### config.mk
export PLATFORM = ihp-sg13g2
export DESIGN_NAME = mdio_master
export DESIGN_NICKNAME = d
export VERILOG_FILES = /design/src/rtl/mdio_master.sv
export SDC_FILE = /design/constraint.sdc
export NUM_CORES = 1
export LEC_CHECK = 0
export BUFFER_PORTS_ARGS = -buffer_cell sg13g2_buf_2
export CORE_MARGIN = 35
export CORE_UTILIZATION = 57
export DETAILED_ROUTE_END_ITERATION = 7
export HOLD_SLACK_MARGIN = 0.1
export PLACE_DENSITY = 0.92
export SETUP_SLACK_MARGIN = 0.5
export SLEW_MARGIN = 20
export SYNTH_ARGS = -nofsm -noshare
export SYNTH_HDL_FRONTEND = slang
export SYNTH_SLANG_ARGS = --single-unit
### constraint.sdc
create_clock -name clk -period 2.5 [get_ports clk]
set_input_delay 0.375 -clock clk [delete_from_list [all_inputs] [get_ports clk]]
set_output_delay 0.375 -clock clk [all_outputs]
set_load 0.01 [all_outputs]
### src/rtl/mdio_master.sv
// mdio_master: Clause 22 / Clause 45 MDIO management master with divided MDC
module mdio_master #(
  parameter int CLK_DIV      = 25,
  parameter int PREAMBLE_LEN = 32,
  parameter int C45_EN       = 1
) (
  input  logic        clk,
  input  logic        reset,
  input  logic        req_valid,
  output logic        req_ready,
  input  logic        req_c45,
  input  logic [1:0]  req_op,
  input  logic [4:0]  req_phyad,
  input  logic [4:0]  req_regad,
  input  logic [15:0] req_wdata,
  output logic        rsp_valid,
  output logic [15:0] rsp_rdata,
  output logic        rsp_err,
  output logic        mdc,
  output logic        mdio_o,
  input  logic        mdio_i,
  output logic        mdio_t
);
  localparam int DW = $clog2(CLK_DIV);
  localparam logic [DW-1:0] DIV_MAX = DW'(CLK_DIV - 1);
  localparam logic [5:0] PL   = 6'(PREAMBLE_LEN);
  localparam logic [5:0] LAST = 6'(PREAMBLE_LEN + 31);
  localparam logic [5:0] TA1  = 6'(PREAMBLE_LEN + 14);
  localparam logic [5:0] TA2  = 6'(PREAMBLE_LEN + 15);
  localparam logic [1:0] IDLE = 2'd0, PRE = 2'd1, FRAME = 2'd2, DONE = 2'd3;

  logic [1:0]    state_q, state_d;
  logic [DW-1:0] div_q, div_d;
  logic [5:0]    bit_q, bit_d;
  logic          mdc_q, mdc_d, mdo_q, mdo_d, mdt_q, mdt_d;
  logic [31:0]   frm_q, frm_d;
  logic          rd_q, rd_d, err_q, err_d, rv_q, rv_d, rerr_q, rerr_d;
  logic [15:0]   sh_q, sh_d, rdata_q, rdata_d;

  logic        req_c45_e, req_rd, half, rise, fall;
  logic [31:0] req_frm;
  logic [5:0]  nxt;
  logic [4:0]  fidx;

  assign req_c45_e = (C45_EN != 0) && req_c45;
  assign req_rd    = req_c45_e ? req_op[1] : (req_op == 2'b10);
  assign req_frm   = {1'b0, !req_c45_e, req_op, req_phyad, req_regad, 2'b10, req_rd ? 16'h0000 : req_wdata};
  assign half      = div_q == DIV_MAX;
  assign rise      = half && !mdc_q;
  assign fall      = half && mdc_q;
  assign nxt       = bit_q + 6'd1;
  assign fidx      = 5'(nxt - PL);

  assign req_ready = state_q == IDLE;
  assign rsp_valid = rv_q;
  assign rsp_rdata = rdata_q;
  assign rsp_err   = rerr_q;
  assign mdc       = mdc_q;
  assign mdio_o    = mdo_q;
  assign mdio_t    = mdt_q;

  // Next-state: accept in IDLE, run the MDC divider and bit sequencer, report in DONE
  always_comb begin
    state_d = state_q;
    div_d   = div_q;
    bit_d   = bit_q;
    mdc_d   = mdc_q;
    mdo_d   = mdo_q;
    mdt_d   = mdt_q;
    frm_d   = frm_q;
    rd_d    = rd_q;
    err_d   = err_q;
    sh_d    = sh_q;
    rv_d    = 1'b0;
    rdata_d = rdata_q;
    rerr_d  = rerr_q;
    if (state_q == IDLE) begin
      if (req_valid) begin
        state_d = (PREAMBLE_LEN != 0) ? PRE : FRAME;
        div_d   = '0;
        bit_d   = '0;
        mdc_d   = 1'b0;
        mdo_d   = (PREAMBLE_LEN != 0) ? 1'b1 : req_frm[31];
        mdt_d   = 1'b0;
        frm_d   = req_frm;
        rd_d    = req_rd;
        err_d   = 1'b0;
        sh_d    = '0;
      end
    end else if (state_q == DONE) begin
      state_d = IDLE;
    end else begin
      div_d = half ? '0 : div_q + 1'b1;
      mdc_d = half ? !mdc_q : mdc_q;
      if (rise && rd_q && bit_q == TA2) err_d = mdio_i;
      if (rise && rd_q && bit_q > TA2) sh_d = {sh_q[14:0], mdio_i};
      if (fall && bit_q == LAST) begin
        state_d = DONE;
        bit_d   = '0;
        mdo_d   = 1'b1;
        mdt_d   = 1'b1;
        rv_d    = 1'b1;
        rdata_d = sh_q;
        rerr_d  = err_q;
      end else if (fall) begin
        bit_d   = nxt;
        state_d = (int'(nxt) < PREAMBLE_LEN) ? PRE : FRAME;
        mdo_d   = (int'(nxt) < PREAMBLE_LEN) ? 1'b1 : frm_q[~fidx];
        mdt_d   = rd_q && nxt >= TA1;
      end
    end
  end

  // State registers; reset aborts any frame and parks the bus released
  always_ff @(posedge clk or posedge reset) begin
    if (reset) begin
      state_q <= IDLE;
      div_q   <= '0;
      bit_q   <= '0;
      mdc_q   <= 1'b0;
      mdo_q   <= 1'b1;
      mdt_q   <= 1'b1;
      frm_q   <= '0;
      rd_q    <= 1'b0;
      err_q   <= 1'b0;
      sh_q    <= '0;
      rv_q    <= 1'b0;
      rdata_q <= '0;
      rerr_q  <= 1'b0;
    end else begin
      state_q <= state_d;
      div_q   <= div_d;
      bit_q   <= bit_d;
      mdc_q   <= mdc_d;
      mdo_q   <= mdo_d;
      mdt_q   <= mdt_d;
      frm_q   <= frm_d;
      rd_q    <= rd_d;
      err_q   <= err_d;
      sh_q    <= sh_d;
      rv_q    <= rv_d;
      rdata_q <= rdata_d;
      rerr_q  <= rerr_d;
    end
  end
endmodule
==> metrics.md, run 1 <==
| Metric | Value |
|---|---|
| Run status | finished, violations left |
| Failing checks | max-fanout violations |
| Tmin final | 1770 ps |
| Wire length per cell | 29.0 um |
| Setup Buffers After CTS | 0 |
| Vias | 2922 |
| Num CTS Buffers | 17 |
| Share of the synthesized area in the top cell type | 56.6% |
| Max-fanout violation count | 1 |
| Hold path depth | 2 |
| N_taps | 0 |
| Cells after Synth | 360 |
| Clock Tree Root | buf_4 |
| Pwr Total | 2.65 mW |
| Worst Hold Path EP | frm_q[30] |
| Post-CTS Resized | 0 |
| Clock skew | 4.45 ps |
| Setup CP Type | flop to flop |
| R2R depth | 7 |
| Drc violations | 0 |
| First drt pass iteration count | 4 |
| Clk slew on worst S/H paths | about 40 ps |
| Endpoints failing hold | 0 |
| Post-synth top cells | dfrbpq_1 (82), mux2_1 (52), inv_1 (31) |
| Initial Utilization | 60.2% |
| FF-to-FF Start | div_q[0] |
| Seq cells post-synth | just over 80 |
| Total of max-cap violations | 0 |
| Count of cell types in the netlist | 29 |
| Routability cong. | 0.533 |
| WHS | 193 ps |
| Post-route insts no fill | 460 |
| Hold Startpoint | req_c45 |
| Wire length on Metal2 | 7.07 mm |
| Req. time, crit path | approximately 2700 ps |
| Global-route wire length before repair | 20.5 mm |
| RR Endpoint | rsp_rdata[13] |
| Post-route ant nets | 0 |
| Worst hold path type | input port to flop |
| Fmax | 566 MHz |
| H-tree depth | 4 |
| Die area | between 30000 and 40000 um2 |
| Synth warn | 1 |
| Clock Tree Buf Depth | 2 |
| Core ar. | 11800 um2 |
| Wire length on Metal3 | ~5.7 mm |
| Worst skew pair latency | 340 ps |
| Vias/cell | 6.35 |
| Post-Syn Area per Cell | 19.7 um2 |
| Sequential area share after synthesis | a little under three fifths |
| Net count after synthesis | 393 |
| IO Pins | 55 |
| I/O Buffers | 54 |
| Worst Path Max Fanout | 8 |
| Overall routed net length | 13.3 mm |
| Fillers | 520 |
| Setup WS post-layout | 733 ps |
| Leakage | 286 nW |
| Slew margin rel. | between 80 and 90% |
| Share of cells above drive strength 1 | 16.7% |
| Final core occ | 68.9% |
| Measured slew at the worst slew-check pin | 375 ps |
| RSZ-0062 raised after global routing | no |
| Ys flop type | dfrbpq_1 |
| Die Width | 182 um |
| CTS Sinks | 82 |
| Largest net degree at the start of global routing | 17 |
| Pre-CTS setup slack | between 700 and 800 ps |
| Final worst-path cycle share | just over 70% |
| Fin Setup TNS | 0 ps |
| Top cells by area, synth | dfrbpq_1 (57%), mux2_1 (13%), a22oi_1 (3.1%) |
| Worst Setup End Kind | flop |
| Initial drt markers | approximately 150 |
| Placed Area | 7660 um2 |
| Metal4 wire len | 617 um |
| Post-synthesis instance area | 7090 um2 |
| Remaining global-route overflow | 0 |
| Dpl cells | between 400 and 500 |
| Crit start category | flop |
| Final instance area | around 8000 um2 |
| Register-to-Register Setup Slack | 730 ps |
| Initial antenna violation count | 0 |
| Leading area contributor after synthesis | dfrbpq_1 |
| Pwr/cell area | 326 nW/um2 |
| Peak supply drop | 3910 uV |
| Nets | 481 |
| Hpwl dp | between 10 and 15 mm |
| Hold-fix buffers, CTS | 0 |
| Arr. time, crit path | just under 2000 ps |
| CTS tree | done |
| Syn-to-layout area delta | 14.5% |
| FF/Latch Area | 4020 um2 |
| Die H | about 180 um |
| Top-count cell post-synth | dfrbpq_1 |
| # setup viols final | 0 |
| Ant diodes | 0 |
| Pins over their slew limit | 0 |
| Area of the multi-input gates | around 2700 um2 |
| # rows | 28 |
| Total track usage | 5.45% |
| Number of global-route vias before repair | 2904 |
how the worst max path moves through the flow:
stage / start / endpoint / slack [ps] / cells past startpoint
detailed placement: div_q[0] / rsp_rdata[13] / 780 / 7
finish: div_q[0] / rsp_rdata[13] / 730 / 7
global placement: div_q[0] / sh_q[11] / 870 / 6
global route: div_q[0] / rsp_rdata[14] / 610 / 7
CTS: div_q[0] / rsp_rdata[14] / 730 / 7
floorplan: reset / bit_q[0] / 1200 / 1
flip-flops by register name (all words and copies together), names as in the netlist:
name	flops
frm_q	30
div_q	5
mdio_t	1
rd_q	1
rsp_rdata	16
state_q	2
err_q	1
rsp_valid	1
rsp_err	1
mdc	1
bit_q	6
mdio_o	1
sh_q	16
cell usage in the layout, fill, tap and decap left out, drive strengths merged, types with 4 or more instances in the layout:
master and count:
nand3b 6, nand3 6, a22oi 20, nand4 5, dfrbpq 82, nor2 13
o21ai 19, nand2b 6, xnor2 4, nor2b 5, a221oi 7, mux2 52
nand2 20, a21oi 16, nor3 5, buf 112, a21o 7, and2 21
inv 45
layer usage:
metal,global-route usage [%],vias to the layer above,part of all wire [%]
Metal2,13.9,1325,53
Metal4,0.0783,0,4.6
Metal5,0,-,0
Metal1,-,1506,-
Metal3,8.38,91,42
worst max-delay path, cell delays in order, from the launching register on:
cell and delay (ps):
dfrbpq_1 240, nor4_2 370, nand2_2 160, nor2_2 130, nand4_1 170, buf_1 200, buf_1 210, mux2_1 170
cells by family after synthesis:
| family | after synthesis | share of synthesized area [%] |
|---|---|---|
| DFF | 82 | 56.6 |
| AOI/OAI and AO/OA | 69 | 10.2 |
| buffers and inverters | 57 | 5.58 |
| muxes | 54 | 14.4 |
| and+or+nand+nor | 92 | 12.0 |
| xor gates and xnor gates | 6 | 1.23 |
power by group:
group	internal, mW	switching (mW)
logic	0.0175	0.0245
registers	1.75	0.000641
clock network	0.499	0.352
final cells by class:
| class | instances | area share (%) |
|---|---|---|
| sequential | 82 | 49.4 |
| clock buffer | 17 | 4.82 |
| timing repair buffer | 95 | 9.69 |
| clock inverter | 14 | 0.938 |
| inverter | 31 | 2.10 |
| multi-input combinational | 221 | 33.0 |
Power figures use the tool's default switching activity.
==> run 2: changes to the inputs <==
- CORE_UTILIZATION: 57 -> 52
- PLACE_DENSITY: 0.92 -> 0.89
- clock period: 2.5 -> 1.6 ns (I/O delays scaled with it)
==> metrics.md, run 2 (synthesized netlist as in run 1, its figures left out) <==
| Metric | Value |
|---|---|
| # setup viols final | 0 (unchanged) |
| Total of max-cap violations | 0 (unchanged) |
| Clk slew on worst S/H paths | 40 ps (about the same) |
| Arr. time, crit path | 1620 ps (was 1980 ps) |
| Die area | 34900 um2 (was 33000 um2) |
| Clock skew | 6.76 ps (was 4.45 ps) |
| Number of global-route vias before repair | 3346 (was 2904) |
| Critical path, cell by cell | nand2_2, nor4_2, nand2b_1, nor3_2, buf_1, buf_1, nand4_1, mux2_1 (was nor4_2, nand2_2, nor2_2, nand4_1, buf_1, buf_1, mux2_1) |
| Drc violations | 0 (unchanged) |
| Dpl cells | 436 (was 429) |
| Crit start category | flop (unchanged) |
| Register-to-Register Setup Slack | 200 ps (was 730 ps) |
| Syn-to-layout area delta | 29.1% (was 14.5%) |
| Worst Path Max Fanout | 3 (was 8) |
| Largest net degree at the start of global routing | 17 (unchanged) |
| Die Width | 187 um (was 182 um) |
| Initial antenna violation count | 0 (unchanged) |
| H-tree depth | 4 (unchanged) |
| Remaining global-route overflow | 0 (unchanged) |
| Initial drt markers | 235 (was 154) |
| R2R depth | 8 (was 7) |
| WHS | 122 ps (was 193 ps) |
| Global-route wire length before repair | 23.2 mm (was 20.5 mm) |
| Setup CP Type | flop to flop (unchanged) |
| Final worst-path cycle share | 87.3% (was 70.7%) |
| Critical path's slowest cell | dfrbpq_2 (was nor4_2) |
| Most frequent cells in the layout | dfrbpq_1 (75), buf_2 (66), mux2_1 (52), buf_1 (48), inv_1 (43) (was dfrbpq_1 (82), buf_2 (54), mux2_1 (52), inv_1 (44), buf_1 (41)) |
| Hold path depth | 3 (was 2) |
| Max-fanout violation count | 1 (unchanged) |
| Commonest non-fill, non-tap cell in the layout | dfrbpq_1 (unchanged) |
| Top routing layer in use | Metal4 (unchanged) |
| Worst hold path type | input port to flop (unchanged) |
| Pwr/cell area | 459 nW/um2 (was 326 nW/um2) |
| Worst setup startpoint | div_q[4] (was div_q[0]) |
| Fillers | 511 (was 520) |
| First drt pass iteration count | 4 (unchanged) |
| Tmin final | 1400 ps (was 1770 ps) |
| Die H | 187 um (was 182 um) |
| Vias/cell | 6.51 (was 6.35) |
| Metal4 wire len | 1.03 mm (was 617 um) |
| Fin Setup TNS | 0 ps (unchanged) |
| CTS tree | done (unchanged) |
| Fmax | 716 MHz (was 566 MHz) |
| CP delay by family, top | simple AND/OR/NAND/NOR gates (unchanged) |
| Ant diodes | 0 (unchanged) |
| Bufs and invs on worst path | 2 (unchanged) |
| IO Pins | 55 (unchanged) |
| CTS Sinks | 82 (unchanged) |
| Clock Tree Buf Depth | 2 (unchanged) |
| Hpwl dp | 10.4 mm (was 10.0 mm) |
| Worst Hold Path EP | frm_q[7] (was frm_q[30]) |
| Max FFs per register | 30 (unchanged) |
| Vias | 3399 (was 2922) |
| Routability cong. | 0.507 (was 0.533) |
| Pre-CTS setup slack | 211 ps (was 783 ps) |
| Initial Utilization | 53.6% (was 60.2%) |
| Total track usage | 5.90% (was 5.45%) |
| N_taps | 0 (unchanged) |
| Clock Tree Root | buf_4 (unchanged) |
| Share of cells above drive strength 1 | 23.9% (was 16.7%) |
| Crit-path most repeated cell | buf_1 (unchanged) |
| Req. time, crit path | 1820 ps (was 2710 ps) |
| Crit path largest cell delay | 200 ps (was 370 ps) |
| Post-route insts no fill | 522 (was 460) |
| Final core occ | 69.3% (was 68.9%) |
| Reg with most FFs | frm_q (unchanged) |
| Worst skew pair latency | 340 ps (about the same) |
| Run status | finished, violations left (unchanged) |
| # rows | 30 (was 28) |
| I/O Buffers | 54 (unchanged) |
| Num CTS Buffers | 17 (unchanged) |
| Measured slew at the worst slew-check pin | 244 ps (was 375 ps) |
| Post-route ant nets | 0 (unchanged) |
| Overall routed net length | 16.1 mm (was 13.3 mm) |
| Core ar. | 13200 um2 (was 11800 um2) |
| Wire length on Metal2 | 8.95 mm (was 7.07 mm) |
| Failing checks | max-fanout violations (unchanged) |
| Pins over their slew limit | 0 (unchanged) |
| Setup WS post-layout | 202 ps (was 733 ps) |
| Hold Startpoint | req_wdata[7] (was req_c45) |
| Endpoints failing hold | 0 (unchanged) |
| Wire length per cell | 30.8 um (was 29.0 um) |
| Worst Setup End Kind | flop (unchanged) |
| FF-to-FF Start | div_q[4] (was div_q[0]) |
| Nets | 543 (was 481) |
| RSZ-0062 raised after global routing | yes (was no) |
| Leakage | 342 nW (was 286 nW) |
| Slew margin rel. | 90.3% (was 85.0%) |
| RR Endpoint | err_q (was rsp_rdata[13]) |
| Peak supply drop | 5210 uV (was 3910 uV) |
| Wire length on Metal3 | 6.12 mm (was 5.66 mm) |
-- run 2: cell type report --
| class | instances | area, um2 | share of cell area [%] |
|---|---|---|---|
| Clock buffer | 17 | 392 | 4.28 |
| Clock inverter | 14 | 76.2 | 0.832 |
| Inverter | 31 | 180 | 1.96 |
| Multi-Input combinational cell | 221 | 2740 | 29.9 |
| Sequential cell | 82 | 4030 | 44.0 |
| Timing Repair Buffer | 157 | 1750 | 19.1 |
-- run 2: power by group --
group | internal (mW) | switching, mW
Sequential | 2.74 | 0.00128
Combinational | 0.0652 | 0.0505
Clock | 0.781 | 0.569
-- run 2: repair_timing --
item                       in CTS  in global routing
hold buffers                   28                  0
hold endpoints to repair       28                  0
setup endpoints to repair      72                 57
pin swaps                       8                 15
gates resized for setup        38                 22
setup buffers                  13                 14
cloned                          0                  0
-- run 2: worst max-delay path by stage --
stage | to | slack [ps] | depth (start not counted)
2_1_floorplan | state_q[1] | 300 | 8
3_3_place_gp | sh_q[10] | 290 | 7
3_5_place_dp | sh_q[10] | 210 | 7
4_1_cts | rsp_rdata[2] | 370 | 7
5_1_grt | sh_q[10] | 150 | 8
6_report | err_q | 200 | 8
-- run 2: through the flow --
| stage | power [mW] | cell area (um2) |
|---|---|---|
| final | 4.20 | 9160 |
| after global routing | 4.30 | 9160 |
| after CTS | 4.20 | 8930 |
| after detailed placement | 2.84 | 7740 |
| after global placement | 2.83 | 7730 |
| after floorplan | 2.79 | 7180 |
-- run 2: layer usage --
metal	up-vias	track usage, %
Metal5	-	0
Metal4	0	0.448
Metal1	1629	-
Metal3	173	8.15
Metal2	1597	15.9
-- run 2: worst reg2reg max path, stage delays in order (launching register included) --
cell and delay (ps):
dfrbpq_2 200, nand2_2 60, nor4_2 190, nand2b_1 170
nor3_2 160, buf_1 110, buf_1 70, nand4_1 150
mux2_1 180
==> run 3: changes to the inputs <==
- CORE_MARGIN: 35 -> 20
- SETUP_SLACK_MARGIN: 0.5 -> default
==> metrics.md, run 3 (synthesized netlist as in run 1, its figures left out) <==
| Metric | Value |
|---|---|
| Run status | finished, violations left (unchanged) |
| Failing checks | max-fanout violations (unchanged) |
| Number of global-route vias before repair | 3077 (was 3346) |
| I/O Buffers | 54 (unchanged) |
| Pwr/cell area | 480 nW/um2 (was 459 nW/um2) |
| Top routing layer in use | Metal4 (unchanged) |
| Wire length on Metal2 | 6.98 mm (was 8.95 mm) |
| Measured slew at the worst slew-check pin | 223 ps (was 244 ps) |
| Total of max-cap violations | 0 (unchanged) |
| Core ar. | 13200 um2 (unchanged) |
| Total track usage | 7.30% (was 5.90%) |
| Worst Path Max Fanout | 8 (was 3) |
| Vias/cell | 6.06 (was 6.51) |
| Die Width | 157 um (was 187 um) |
| Slew margin rel. | 91.1% (was 90.3%) |
| Remaining global-route overflow | 0 (unchanged) |
| Worst skew pair latency | 340 ps (about the same) |
| Req. time, crit path | 1800 ps (was 1820 ps) |
| Register-to-Register Setup Slack | 190 ps (was 200 ps) |
| RSZ-0062 raised after global routing | no (was yes) |
| Clock skew | 5.07 ps (was 6.76 ps) |
| First drt pass iteration count | 4 (unchanged) |
| Die area | 24600 um2 (was 34900 um2) |
| Nets | 517 (was 543) |
| Global-route wire length before repair | 20.1 mm (was 23.2 mm) |
| Leakage | 350 nW (was 342 nW) |
| CTS tree | done (unchanged) |
| Post-route ant nets | 0 (unchanged) |
| Clock Tree Buf Depth | 2 (unchanged) |
| Vias | 3004 (was 3399) |
| Most frequent cells in the layout | dfrbpq_1 (82), buf_2 (58), mux2_1 (52), inv_1 (44), buf_1 (42) (was dfrbpq_1 (75), buf_2 (66), mux2_1 (52), buf_1 (48), inv_1 (43)) |
| Wire length per cell | 25.3 um (was 30.8 um) |
| CTS Sinks | 82 (unchanged) |
| Pins over their slew limit | 0 (unchanged) |
| Tmin final | 1410 ps (was 1400 ps) |
| Max FFs per register | 30 (unchanged) |
| Crit start category | flop (unchanged) |
| Endpoints failing hold | 0 (unchanged) |
| Setup CP Type | flop to flop (unchanged) |
| Routability cong. | 0.518 (was 0.507) |
| Initial drt markers | 189 (was 235) |
| Max-fanout violation count | 1 (unchanged) |
| Num CTS Buffers | 17 (unchanged) |
| H-tree depth | 4 (unchanged) |
| Peak supply drop | 4960 uV (was 5210 uV) |
| R2R depth | 8 (unchanged) |
| Largest net degree at the start of global routing | 17 (unchanged) |
| Fin Setup TNS | 0 ps (unchanged) |
| N_taps | 0 (unchanged) |
| Hpwl dp | 9.19 mm (was 10.4 mm) |
| Initial antenna violation count | 0 (unchanged) |
| Drc violations | 0 (unchanged) |
| Fmax | 711 MHz (was 716 MHz) |
| Ant diodes | 0 (unchanged) |
| Setup WS post-layout | 193 ps (was 202 ps) |
| Reg with most FFs | frm_q (unchanged) |
| Worst Setup End Kind | flop (unchanged) |
| Share of cells above drive strength 1 | 16.7% (was 23.9%) |
| FF-to-FF Start | div_q[0] (was div_q[4]) |
| Syn-to-layout area delta | 22.4% (was 29.1%) |
| Die H | 157 um (was 187 um) |
| Pre-CTS setup slack | 215 ps (was 211 ps) |
| Commonest non-fill, non-tap cell in the layout | dfrbpq_1 (unchanged) |
| Arr. time, crit path | 1610 ps (was 1620 ps) |
| Fillers | 602 (was 511) |
| Overall routed net length | 12.6 mm (was 16.1 mm) |
| IO Pins | 55 (unchanged) |
| Clock Tree Root | buf_4 (unchanged) |
| Metal4 wire len | 383 um (was 1.03 mm) |
| Wire length on Metal3 | 5.20 mm (was 6.12 mm) |
| Final worst-path cycle share | 87.9% (was 87.3%) |
| # setup viols final | 0 (unchanged) |
| Worst hold path type | input port to asynchronous set/reset pin (was input port to flop) |
| Clk slew on worst S/H paths | 40 ps (about the same) |
| RR Endpoint | bit_q[2] (was err_q) |
| # rows | 30 (unchanged) |
| Initial Utilization | 53.6% (unchanged) |
## run 3: power by group
part | internal (mW) | switching [mW]
logic | 0.0655 | 0.0458
registers | 2.74 | 0.000921
clock network | 0.780 | 0.534
total | 3.58 | 0.580
## run 3: how the worst max path moves through the flow
stage,from,end,slack [ps],cells after the start
floorplan,div_q[0],state_q[1],300,7
global placement,div_q[0],rsp_rdata[3],270,7
detailed placement,div_q[0],bit_q[2],220,8
CTS,div_q[0],bit_q[2],190,8
global route,div_q[0],bit_q[2],80,8
finish,div_q[0],bit_q[2],190,8
## run 3: worst max-delay path, stage by stage, from the launching register on
cell,delay [ps]
dfrbpq_1,240
nor4_2,220
buf_1,190
nand3b_1,120
buf_1,170
buf_1,110
nor2_1,80
o21ai_1,80
o21ai_1,60
## run 3: repair_timing
action | in CTS | in global routing
hold endpoints to repair | 28 | 1
hold buffers | 28 | 1
resized for setup | 0 | 0
setup buffers | 0 | 0
## run 3: cell type report
cell class	instances	area (um2)	share of cell area, %
Sequential cell	82	4020	46.3
Clock buffer	17	392	4.52
Multi-Input combinational cell	221	2680	30.9
Timing Repair Buffer	131	1340	15.5
Inverter	31	171	1.96
Clock inverter	14	76.2	0.878
## run 3: metrics by stage
stage / std cells / power [mW] / hold slack [ps] / instance area, um2 / utilization, %
2_1_floorplan: 360 / 2.79 / 262 / 7100 / -
3_5_place_dp: 436 / 2.83 / 298 / 7740 / 58.5
6_report: 496 / 4.16 / 158 / 8680 / 65.6
3_3_place_gp: 436 / 2.83 / 274 / 7740 / 58.5
5_1_grt: 496 / 4.29 / 142 / 8680 / 65.6
4_1_cts: 495 / 4.19 / 101 / 8660 / 65.5
## run 3: per-layer routing
layer	GRT usage [%]	vias up
Metal5	0	-
Metal4	0.0755	0
Metal3	10.9	76
Metal2	19.2	1344
Metal1	-	1584
